===== config.mk =====
export PLATFORM = ihp-sg13g2
export DESIGN_NAME = cnn_classifier
export DESIGN_NICKNAME = d
export VERILOG_FILES = /design/src/rtl/cnn_classifier.sv
export SDC_FILE = /design/constraint.sdc
export NUM_CORES = 2
export LEC_CHECK = 0
export ABC_AREA = 1
export BUFFER_PORTS_ARGS = -buffer_cell sg13g2_buf_2
export CAP_MARGIN = 10
export CORE_UTILIZATION = 30
export CTS_CLUSTER_SIZE = 4
export DETAILED_ROUTE_END_ITERATION = 10
export PLACE_DENSITY_LB_ADDON = 0.05
export RECOVER_POWER = 50
export SLEW_MARGIN = 30
export SYNTH_ARGS = -nofsm -noshare
export SYNTH_HDL_FRONTEND = slang
export SYNTH_SLANG_ARGS = --single-unit

===== constraint.sdc =====
create_clock -name clk -period 7.7 [get_ports clk]
set_input_delay 0 -clock clk [delete_from_list [all_inputs] [get_ports clk]]
set_output_delay 0 -clock clk [all_outputs]
set_load 0.02 [all_outputs]

===== src/rtl/cnn_classifier.sv =====
// Fixed-weight 3x3-sum / pad / 2x2 max-pool / sum-threshold classifier for 16x16 binary images.
// Optional macro CNN_DEBUG_EN exposes the pooled map and running sum as debug ports.
module cnn_classifier #(
  parameter int SUM_THRESH = 256
) (
  input  logic         clk,
  input  logic         rst_n,
  input  logic         start,
  input  logic [255:0] binary_image,
  output logic         busy,
  output logic         done,
  output logic         result
`ifdef CNN_DEBUG_EN
  ,
  output logic [255:0] dbg_pooled,
  output logic [9:0]   dbg_sum
`endif
);

  typedef enum logic [2:0] {S_IDLE, S_CONV, S_PAD, S_POOL, S_CLASS} state_t;

  state_t        r_state;
  logic [255:0]  r_img;
  logic [783:0]  featuremap;
  logic [1023:0] padded;
  logic [255:0]  pooled;
  logic [7:0]    r_cell;
  logic [3:0]    r_row, r_col;
  logic [9:0]    r_sum;

  logic [7:0] w_base;
  logic [3:0] w_cnt;
  logic [9:0] w_pbase;
  logic [3:0] w_a, w_b, w_c, w_d, w_m0, w_m1, w_max;
  logic [9:0] w_nsum;

  // 3x3 window popcount anchored at (r_row, r_col) of the latched image
  always_comb begin
    w_base = {r_row, 4'b0000} + {4'b0000, r_col};
    w_cnt  = '0;
    for (int dr = 0; dr < 3; dr++)
      for (int dc = 0; dc < 3; dc++)
        w_cnt = w_cnt + {3'b000, r_img[w_base + 8'(dr * 16 + dc)]};
  end

  // 2x2 block of the padded map for pooled cell (r_row[2:0], r_col[2:0])
  always_comb begin
    w_pbase = {r_row[2:0], 7'b0} + {4'b0000, r_col[2:0], 3'b000};
    w_a     = padded[w_pbase +: 4];
    w_b     = padded[w_pbase + 10'd4 +: 4];
    w_c     = padded[w_pbase + 10'd64 +: 4];
    w_d     = padded[w_pbase + 10'd68 +: 4];
    w_m0    = (w_a > w_b) ? w_a : w_b;
    w_m1    = (w_c > w_d) ? w_c : w_d;
    w_max   = (w_m0 > w_m1) ? w_m0 : w_m1;
    w_nsum  = r_sum + {6'b0, w_max};
  end

  always_ff @(posedge clk or negedge rst_n) begin
    if (!rst_n) begin
      r_state    <= S_IDLE;
      r_img      <= '0;
      featuremap <= '0;
      padded     <= '0;
      pooled     <= '0;
      r_cell     <= '0;
      r_row      <= '0;
      r_col      <= '0;
      r_sum      <= '0;
      busy       <= 1'b0;
      done       <= 1'b0;
      result     <= 1'b0;
    end else begin
      case (r_state)
        S_IDLE: begin
          if (start) begin
            // Border of padded relies on this clear; PAD only writes the interior
            r_img      <= binary_image;
            featuremap <= '0;
            padded     <= '0;
            pooled     <= '0;
            r_sum      <= '0;
            r_cell     <= '0;
            r_row      <= '0;
            r_col      <= '0;
            busy       <= 1'b1;
            r_state    <= S_CONV;
          end
        end
        S_CONV: begin
          featuremap[{r_cell, 2'b00} +: 4] <= w_cnt;
          if (r_cell == 8'd195) begin
            r_cell  <= '0;
            r_row   <= '0;
            r_col   <= '0;
            r_state <= S_PAD;
          end else begin
            r_cell <= r_cell + 8'd1;
            if (r_col == 4'd13) begin
              r_col <= '0;
              r_row <= r_row + 4'd1;
            end else begin
              r_col <= r_col + 4'd1;
            end
          end
        end
        S_PAD: begin
          for (int i = 0; i < 14; i++)
            for (int j = 0; j < 14; j++)
              padded[((i + 1) * 16 + j + 1) * 4 +: 4] <= featuremap[(i * 14 + j) * 4 +: 4];
          r_state <= S_POOL;
        end
        S_POOL: begin
          pooled[{r_cell[5:0], 2'b00} +: 4] <= w_max;
          r_sum <= w_nsum;
          if (r_cell == 8'd63) begin
            r_cell  <= '0;
            r_row   <= '0;
            r_col   <= '0;
            result  <= (w_nsum >= 10'(SUM_THRESH));
            done    <= 1'b1;
            busy    <= 1'b0;
            r_state <= S_CLASS;
          end else begin
            r_cell <= r_cell + 8'd1;
            if (r_col == 4'd7) begin
              r_col <= '0;
              r_row <= r_row + 4'd1;
            end else begin
              r_col <= r_col + 4'd1;
            end
          end
        end
        S_CLASS: begin
          done    <= 1'b0;
          r_state <= S_IDLE;
        end
        default: r_state <= S_IDLE;
      endcase
    end
  end

`ifdef CNN_DEBUG_EN
  assign dbg_pooled = pooled;
  assign dbg_sum    = r_sum;
`endif

endmodule


===== ihp-sg13g2_excerpts/config.mk =====
# Some lines of ihp-sg13g2/config.mk
# A value set with ?= is a default, which the design's own settings replace.
export DONT_USE_CELLS += \
sg13g2_lgcp_1 \
sg13g2_sighold \
sg13g2_slgcp_1 \
sg13g2_dfrbp_2
export CORE_MARGIN ?= 17.5
export PLACE_DENSITY ?= 0.65
export MIN_ROUTING_LAYER    ?= Metal2
export MAX_ROUTING_LAYER    ?= Metal5

===== ihp-sg13g2_excerpts/tech.lef =====
# Some lines of ihp-sg13g2/lef/sg13g2_tech.lef
LAYER Metal1
  TYPE ROUTING ;
  DIRECTION HORIZONTAL ;
  PITCH 0.42 ;
  WIDTH 0.16 ;
END Metal1
LAYER Metal2
  TYPE ROUTING ;
  DIRECTION VERTICAL ;
  PITCH 0.48 ;
  WIDTH 0.20 ;
END Metal2
LAYER Metal3
  TYPE ROUTING ;
  DIRECTION HORIZONTAL ;
  PITCH 0.42 ;
  WIDTH 0.20 ;
END Metal3
LAYER Metal4
  TYPE ROUTING ;
  DIRECTION VERTICAL ;
  PITCH 0.48 ;
  WIDTH 0.20 ;
END Metal4
LAYER Metal5
  TYPE ROUTING ;
  DIRECTION HORIZONTAL ;
  PITCH 0.42 ;
  WIDTH 0.20 ;
END Metal5
# Some lines of ihp-sg13g2/lef/sg13g2_stdcell.lef
SITE CoreSite
  CLASS CORE ;
  SIZE 0.48 BY 3.78 ;
END CoreSite

===== ihp-sg13g2_excerpts/setRC.tcl =====
# Some lines of ihp-sg13g2/setRC.tcl
# kohm/um and pF/um, for estimates until the routed wires are extracted.
set_layer_rc -layer Metal2 -resistance 2.53519E-03 -capacitance 1.69121E-04
set_layer_rc -layer Metal3 -resistance 1.54329E-03 -capacitance 1.82832E-04
set_layer_rc -layer Metal4 -resistance 6.31424E-04 -capacitance 1.66454E-04
set_layer_rc -layer Metal5 -resistance 6.84051E-04 -capacitance 8.57431E-05
set_wire_rc -signal -resistance 2.07259E-03 -capacitance 1.73072E-04
set_wire_rc -clock -resistance 2.48603E-03 -capacitance 1.44812E-04

===== ihp-sg13g2_excerpts/cells.lib =====
/* An excerpt, not the whole library; the values are those that the flow read. It holds, for a
   selection of cell families, the type with the most total area after synthesis. It also covers
   part of the worst setup path after synthesis. Some of that path's arcs have their delay table, in
   full. Other cells, attributes and tables are omitted. */
/* ihp-sg13g2/lib/sg13g2_stdcell_typ_1p20V_25C.lib */
library (sg13g2_stdcell_typ_1p20V_25C) {
  delay_model : table_lookup;
  capacitive_load_unit (1,pf);
  leakage_power_unit : "1pW";
  time_unit : "1ns";
  voltage_unit : "1V";
  nom_temperature : 25;
  nom_voltage : 1.2;
  operating_conditions (sg13g2_stdcell_typ_1p20V_25C) {
    process : 1;
    temperature : 25;
    voltage : 1.2;
  }
  lu_table_template (TIMING_DELAY_7x7ds1) {
    variable_1 : input_net_transition;
    variable_2 : total_output_net_capacitance;
  }
  cell (sg13g2_buf_16) {
    area : 45.36;
    pin (X) {
      direction : "output";
      function : "A";
      timing () {
        related_pin : "A";
        timing_sense : positive_unate;
        timing_type : combinational;
        cell_rise (TIMING_DELAY_7x7ds1) {
          index_1 ("0.0186, 0.0966, 0.174, 0.3294, 0.6408, 1.263, 2.5074");
          index_2 ("0.001, 0.3744, 0.624, 1.0368, 1.728, 2.88, 4.8");
          values ( \
            "0.0559696, 0.129942, 0.174003, 0.246122, 0.366899, 0.567565, 0.901839", \
            "0.09361, 0.168776, 0.212744, 0.284899, 0.405533, 0.606663, 0.940961", \
            "0.118026, 0.195208, 0.238981, 0.311206, 0.431669, 0.632459, 0.966917", \
            "0.153532, 0.234971, 0.278392, 0.350112, 0.470125, 0.670778, 1.00496", \
            "0.20233, 0.294003, 0.336776, 0.408536, 0.527923, 0.72739, 1.06152", \
            "0.267844, 0.375442, 0.419163, 0.490642, 0.60992, 0.808407, 1.14129", \
            "0.357741, 0.487835, 0.534002, 0.609052, 0.728364, 0.926306, 1.25873" \
          );
        }
      }
    }
    pin (A) {
      direction : "input";
      capacitance : 0.0170499;
      rise_capacitance : 0.0173358;
      fall_capacitance : 0.016764;
    }
  }
  cell (sg13g2_dfrbpq_1) {
    area : 48.9888;
    cell_leakage_power : 510.516;
    pin (Q) {
      direction : "output";
      function : "IQ";
    }
    pin (CLK) {
      direction : "input";
      capacitance : 0.00276968;
      rise_capacitance : 0.00296935;
      fall_capacitance : 0.00253673;
    }
    pin (D) {
      direction : "input";
      capacitance : 0.00141962;
      rise_capacitance : 0.00140953;
      fall_capacitance : 0.00142972;
    }
    pin (RESET_B) {
      direction : "input";
      capacitance : 0.00508666;
      rise_capacitance : 0.00509659;
      fall_capacitance : 0.00507838;
    }
    ff (IQ,IQN) {
      clear : "RESET_B'";
      clocked_on : "CLK";
      next_state : "D";
    }
  }
  cell (sg13g2_nand2_1) {
    area : 7.2576;
    cell_leakage_power : 81.2456;
    pin (Y) {
      direction : "output";
      function : "!(A*B)";
    }
    pin (A) {
      direction : "input";
      capacitance : 0.00288593;
      rise_capacitance : 0.00292764;
      fall_capacitance : 0.00284422;
    }
    pin (B) {
      direction : "input";
      capacitance : 0.00297812;
      rise_capacitance : 0.00309603;
      fall_capacitance : 0.0028602;
    }
  }
  cell (sg13g2_nand3_1) {
    area : 9.072;
    pin (Y) {
      direction : "output";
      function : "!(A*B*C)";
      timing () {
        related_pin : "C";
        timing_sense : negative_unate;
        timing_type : combinational;
        cell_fall (TIMING_DELAY_7x7ds1) {
          index_1 ("0.0186, 0.0966, 0.174, 0.3294, 0.6408, 1.263, 2.5074");
          index_2 ("0.001, 0.0234, 0.039, 0.0648, 0.108, 0.18, 0.3");
          values ( \
            "0.0571511, 0.192513, 0.285443, 0.439264, 0.696317, 1.12471, 1.839", \
            "0.0828929, 0.223763, 0.317191, 0.471129, 0.728545, 1.15743, 1.87152", \
            "0.099889, 0.250183, 0.344842, 0.499122, 0.756678, 1.18554, 1.8998", \
            "0.123249, 0.295429, 0.395541, 0.55316, 0.811579, 1.24064, 1.95658", \
            "0.153729, 0.37037, 0.482429, 0.65214, 0.919915, 1.35218, 2.06685", \
            "0.191117, 0.4857, 0.621321, 0.817591, 1.11162, 1.56554, 2.29138", \
            "0.248953, 0.650458, 0.832689, 1.07665, 1.42319, 1.93123, 2.70611" \
          );
        }
      }
    }
    pin (A) {
      direction : "input";
      capacitance : 0.00287977;
      rise_capacitance : 0.00291574;
      fall_capacitance : 0.0028438;
    }
    pin (B) {
      direction : "input";
      capacitance : 0.00300949;
      rise_capacitance : 0.00311491;
      fall_capacitance : 0.00290407;
    }
    pin (C) {
      direction : "input";
      capacitance : 0.00297917;
      rise_capacitance : 0.00310025;
      fall_capacitance : 0.00285809;
    }
  }
  cell (sg13g2_o21ai_1) {
    area : 9.072;
    cell_leakage_power : 126.64;
    pin (Y) {
      direction : "output";
      function : "!((A1+A2)*B1)";
    }
    pin (A1) {
      direction : "input";
      capacitance : 0.00337155;
      rise_capacitance : 0.00346418;
      fall_capacitance : 0.00327892;
    }
    pin (A2) {
      direction : "input";
      capacitance : 0.0033406;
      rise_capacitance : 0.00352754;
      fall_capacitance : 0.00315366;
    }
    pin (B1) {
      direction : "input";
      capacitance : 0.00320963;
      rise_capacitance : 0.00329962;
      fall_capacitance : 0.00311964;
    }
  }
}

==> Cells and area after synthesis, for the excerpt's cell types <==
{ "synth_cells_by_type": {"columns": ["lib_cell", "n", "total_area_um2"], "rows": [
  ["dfrbpq_1", 1856, 90923.2],
  ["nand2_1", 3256, 23630.7],
  ["o21ai_1", 1636, 14841.8],
  ["nand3_1", 569, 5162.0],
  ["buf_16", 22, 997.9],
  ["types not in the excerpt (31)", 4175, 36877.6],
  ["all cells", 11514, 172433.3]
]} }

==> Cell delays on the worst setup path before layout <==
OpenSTA, ideal clock, no wires.
{ "synth_launch": {"kind": "flip-flop to flip-flop", "launch_clock_arrival_ns": 0.0000} }
{ "synth_arcs": {"columns": ["lib_cell", "pins", "edges", "input_slew_ns", "fanout", "output_load_pF", "cell_delay_ns", "t_out_ns"], "rows": [
  ["dfrbpq_1", "CLK -> Q", "rise -> rise", 0.0000, 1, 0.0173, 0.1948, 0.1948],
  ["buf_16", "A -> X", "rise -> rise", 0.0798, 8, 0.0750, 0.1004, 0.2952],
  ["nand2_2", "A -> Y", "rise -> fall", 0.0349, 1, 0.0084, 0.0492, 0.3444],
  ["buf_8", "A -> X", "fall -> fall", 0.0402, 6, 0.0322, 0.0844, 0.4287],
  ["nor2b_2", "A -> Y", "fall -> rise", 0.0283, 1, 0.0087, 0.0565, 0.4852],
  ["buf_8", "A -> X", "rise -> rise", 0.0552, 6, 0.0211, 0.0815, 0.5667],
  ["nor2_2", "B -> Y", "rise -> fall", 0.0257, 1, 0.0055, 0.0274, 0.5941],
  ["nor2_2", "B -> Y", "fall -> rise", 0.0220, 1, 0.0087, 0.0556, 0.6498],
  ["buf_8", "A -> X", "rise -> rise", 0.0541, 9, 0.0525, 0.0934, 0.7431],
  ["buf_8", "A -> X", "rise -> rise", 0.0406, 10, 0.0310, 0.0783, 0.8215],
  ["nand3_1", "C -> Y", "rise -> fall", 0.0298, 2, 0.0057, 0.0893, 0.9108],
  ["nand3_1", "A -> Y", "fall -> rise", 0.0722, 1, 0.0060, 0.0589, 0.9698],
  ["[16 not listed]", null, null, null, null, null, null, null],
  ["a21oi_2", "A1 -> Y", "fall -> rise", 0.0481, 2, 0.0086, 0.0751, 2.0633],
  ["xnor2_1", "B -> Y", "rise -> rise", 0.0652, 3, 0.0146, 0.1475, 2.2108],
  ["xor2_1", "A -> X", "rise -> rise", 0.1530, 5, 0.0231, 0.2579, 2.4686],
  ["inv_4", "A -> Y", "rise -> fall", 0.2214, 3, 0.0111, 0.0565, 2.5251],
  ["nor2_2", "B -> Y", "fall -> rise", 0.0432, 1, 0.0087, 0.0625, 2.5876],
  ["buf_8", "A -> X", "rise -> rise", 0.0577, 10, 0.0436, 0.0916, 2.6792],
  ["buf_16", "A -> X", "rise -> rise", 0.0365, 10, 0.0320, 0.0708, 2.7500],
  ["nand3_1", "A -> Y", "rise -> fall", 0.0228, 1, 0.0036, 0.0608, 2.8108],
  ["buf_4", "A -> X", "fall -> fall", 0.0583, 3, 0.0130, 0.0899, 2.9008],
  ["nand3b_1", "A_N -> Y", "fall -> fall", 0.0265, 1, 0.0026, 0.0890, 2.9898],
  ["buf_2", "A -> X", "fall -> fall", 0.0569, 3, 0.0095, 0.0904, 3.0802],
  ["o21ai_1", "A2 -> Y", "fall -> rise", 0.0292, 1, 0.0014, 0.0654, 3.1455]
]} }
{ "synth_path_end": {"t_arrival_ns": 3.1455, "t_required_ns": 7.5717, "path_slack_ns": 4.4261} }

==> out/metrics.cfg <==
[outcome]
run_status=finished, violations left
violations=max-fanout violations

[sta]
drv_fanout=6
final_worst_path_cycle_share_pct=79.9
setup-violations-final=0
grt_setup_unrepaired=false
max_slew.worst_pin.slew_ns=1.17
drv_slew=0
worst_clock_skew_ns=0.0535
layout_min_cycle_time_ns=6.15
worst_slew_margin_rel_pct=53.2
fmax_mhz=163
final_hold_viol_count=0
final.setup.tns_ns=0
fin_ws_ns=1.55

[floorplan]
fp.dieH_um=793
placeableCoreArea_um2=573000
start_util_pct=30.1
dieArea_um2=629000
tapcell.inserted=0
die_width_um=793
num_io_pins=262
placementRows=200

[pwr]
power.density_cell_area_nw_per_um2=254
switching_share_pct=35.3
leakagePower_uw=23.8
p_int_uw=35300
comb_power_share_pct=31.6
power_frac_seq_pct=35.2
pwr-share-clk_pct=33.2
ir_drop_worst_vdd_v=0.0480
post-layout-total-power_uw=54600
total_switching_power_uw=19300

[worst_setup_path]
critical_path_class=reg -> reg
crit_arrival_ns=6.55
cp-start-kind=register
critical_path.most_common_cell=sg13g2_nand3_1
cp.required_ns=8.10
worst_path_largest_cell_delay_ns=0.47
critical_path_peak_fanout=8
timing.critical_path.to_type=register
cp_slowest_cell=sg13g2_buf_1

[clocking]
clk_latency_ns=0.58
ctsRootBufferMaster=sg13g2_buf_16
tritoncts=built
post_cts.repair.setup_buffers=0
clk_transition_reported_paths_ns=0.02
total_clock_sinks=1856
clock_tree.buffer_depth=5
htree_num_levels=7
tritoncts.num_buffers=661

[grt]
groute.usage.overall_pct=12.3
largest_net_degree_at_the_start_of_global_routing=17
vias_in_the_first_global_route=91000
grt_antenna_before_repair=13
grt-ovfl-total=0
grt_first_pass_wirelength_um=840000

[run]
cap_violations=0

[route]
route.detailed.vias_per_inst=6.39
firstDrtPassIters=4
drt-initial-drc-count=4894
route.detailed.drc=0
post_drt_wl_per_cell_um=45.6
route.vias.total=86000
wirelength_um=613000
ant_nets=0

[synthesis]
synth.area.top_cells=sg13g2_dfrbpq_1 53%, sg13g2_nand2_1 14%, sg13g2_o21ai_1 8.6%
number_of_nets_in_the_synthesized_netlist=11800
synthesis.area_um2=172000
synth.distinct_cells=36
synth_instances=11500
share_of_the_synthesized_area_in_the_top_cell_type_pct=52.7
synth-seq-cells=1856
synth.largest_area_cell=sg13g2_dfrbpq_1
yosys_warnings=1
synth.avg_cell_area_um2=15.0
synth.yosys.seq_area_share_pct=52.7
dominant_synthesized_flop_cell=sg13g2_dfrbpq_1

[placement]
finalWeightedCongestion=0.530
port_buffers=261
dp_worst_setup_slack_ns=1.53
post-dp-hpwl_um=486000

[layout]
area_growth_syn_to_layout_pct=24.7
sequential_cell_area_um2=90900
filler_cell_count_in_the_final_layout=36400
most-common-layout-cells=3256 x sg13g2_nand2_1, 1856 x sg13g2_dfrbpq_1, 1636 x sg13g2_o21ai_1, 1272 x sg13g2_inv_1, 1208 x sg13g2_buf_1
share_of_cells_above_drive_strength_1_pct=8.84
multi_input_area_um2=65000
finish.net_count=13700
share_of_the_core_filled_with_cells_in_the_final_layout_pct=37.5
most_common_cell_after_layout_fill_and_taps_aside=sg13g2_nand2_1

[min_path]
worstHoldPathType=reg -> reg

[timing repair]
item	in CTS	in global routing
hold buffers	514	0
gates resized for setup	0	0
hold endpoints to repair	265	0
[cell type report]
| type | instances | area share [%] |
|---|---|---|
| Multi-Input combinational cell | 7583 | 30.2 |
| Inverter | 1292 | 3.32 |
| Clock buffer | 709 | 15.0 |
| Antenna cell | 6 | 0.0152 |
| Timing Repair Buffer | 2004 | 9.19 |
| Sequential cell | 1856 | 42.3 |
[registers in the layout, summed over array words and instances (netlist names)]
name and flops:
r_sum 10, result 1, padded 784, done 1, r_state 3, r_img 256
r_row 4, r_cell 8, r_col 4, featuremap 784, busy 1
[stage by stage]
step | cells | hold slack (ns) | cell area [um2]
6_report | 13500 | 0.263 | 215000
5_1_grt | 13400 | 0.0247 | 215000
4_1_cts | 13400 | 0.111 | 215000
3_5_place_dp | 12200 | 0.190 | 174000
3_3_place_gp | 12200 | 0.182 | 174000
2_1_floorplan | 11500 | 0.0970 | 172000
[synth_stat cells (81+ instances only)]
library cell,instances
sg13g2_nand3_1,569
sg13g2_buf_8,131
sg13g2_a21oi_1,293
sg13g2_nor2b_1,125
sg13g2_a22oi_1,145
sg13g2_inv_1,1272
sg13g2_nand2b_1,130
sg13g2_nand2_1,3256
sg13g2_a21o_1,81
sg13g2_o21ai_1,1636
sg13g2_mux2_1,193
sg13g2_nor2_1,693
sg13g2_buf_1,451
sg13g2_dfrbpq_1,1856
sg13g2_buf_2,98
sg13g2_buf_4,81
sg13g2_nor3_1,144
[routing by layer]
| layer | routed length [um] | vias up | GRT usage (%) | share of wire, % |
|---|---|---|---|---|
| Metal1 | - | 42200 | - | - |
| Metal2 | 284000 | 41600 | 26.4 | 46 |
| Metal3 | 307000 | 2038 | 22.4 | 50 |
| Metal4 | 20000 | 71 | 0.498 | 3.3 |
| Metal5 | 1760 | - | 0.0781 | 0.29 |
[power by group through the flow]
stage	Sequential [uW]	Clock (uW)	Combinational (uW)
2_1_floorplan	18500	0	11300
3_3_place_gp	19300	0	16900
3_5_place_dp	19300	0	16900
4_1_cts	19300	18100	17100
5_1_grt	19500	18700	18700
6_report	19200	18100	17300
[worst max-delay path: cells and delay by family (launching register included)]
family	cells	cell delay [ns]
AO/OA/AOI/OAI	3	0.51
AND/OR/NAND/NOR	17	3.24
flip-flops	1	0.18
XOR/XNOR	1	0.17
buffers and inverters	7	1.86
[final timing paths]
| check | cells after the start | startpoint | slack (ns) | end |
|---|---|---|---|---|
| worst max-delay path | 28 | r_row[0] | 1.55 | featuremap[363] |
| worst min-delay path | 2 | featuremap[33] | 0.26 | padded[101] |
| worst max register to register | 28 | r_row[0] | 1.55 | featuremap[363] |
| worst min register to register | 2 | featuremap[33] | 0.26 | padded[101] |
| max in group asynchronous | 11 | rst_n | 4.91 | r_img[105] |
| min in group asynchronous | 2 | rst_n | 0.50 | padded[794] |
[kinds of logic (layout without fill, tap and decap cells)]
| logic type | count (synthesis) | in the layout | share of synthesized area [%] |
|---|---|---|---|
| XOR/XNOR | 21 | 21 | 0.177 |
| multiplexers | 193 | 193 | 2.03 |
| flip-flops | 1856 | 1856 | 52.7 |
| buffers and inverters | 2075 | 4005 | 9.60 |
| AO/OA/AOI/OAI | 2169 | 2169 | 11.8 |
| other | 0 | 6 | 0 |
| AND/OR/NAND/NOR | 5200 | 5200 | 23.7 |
Note: power is estimated with default switching activity, not from simulation.
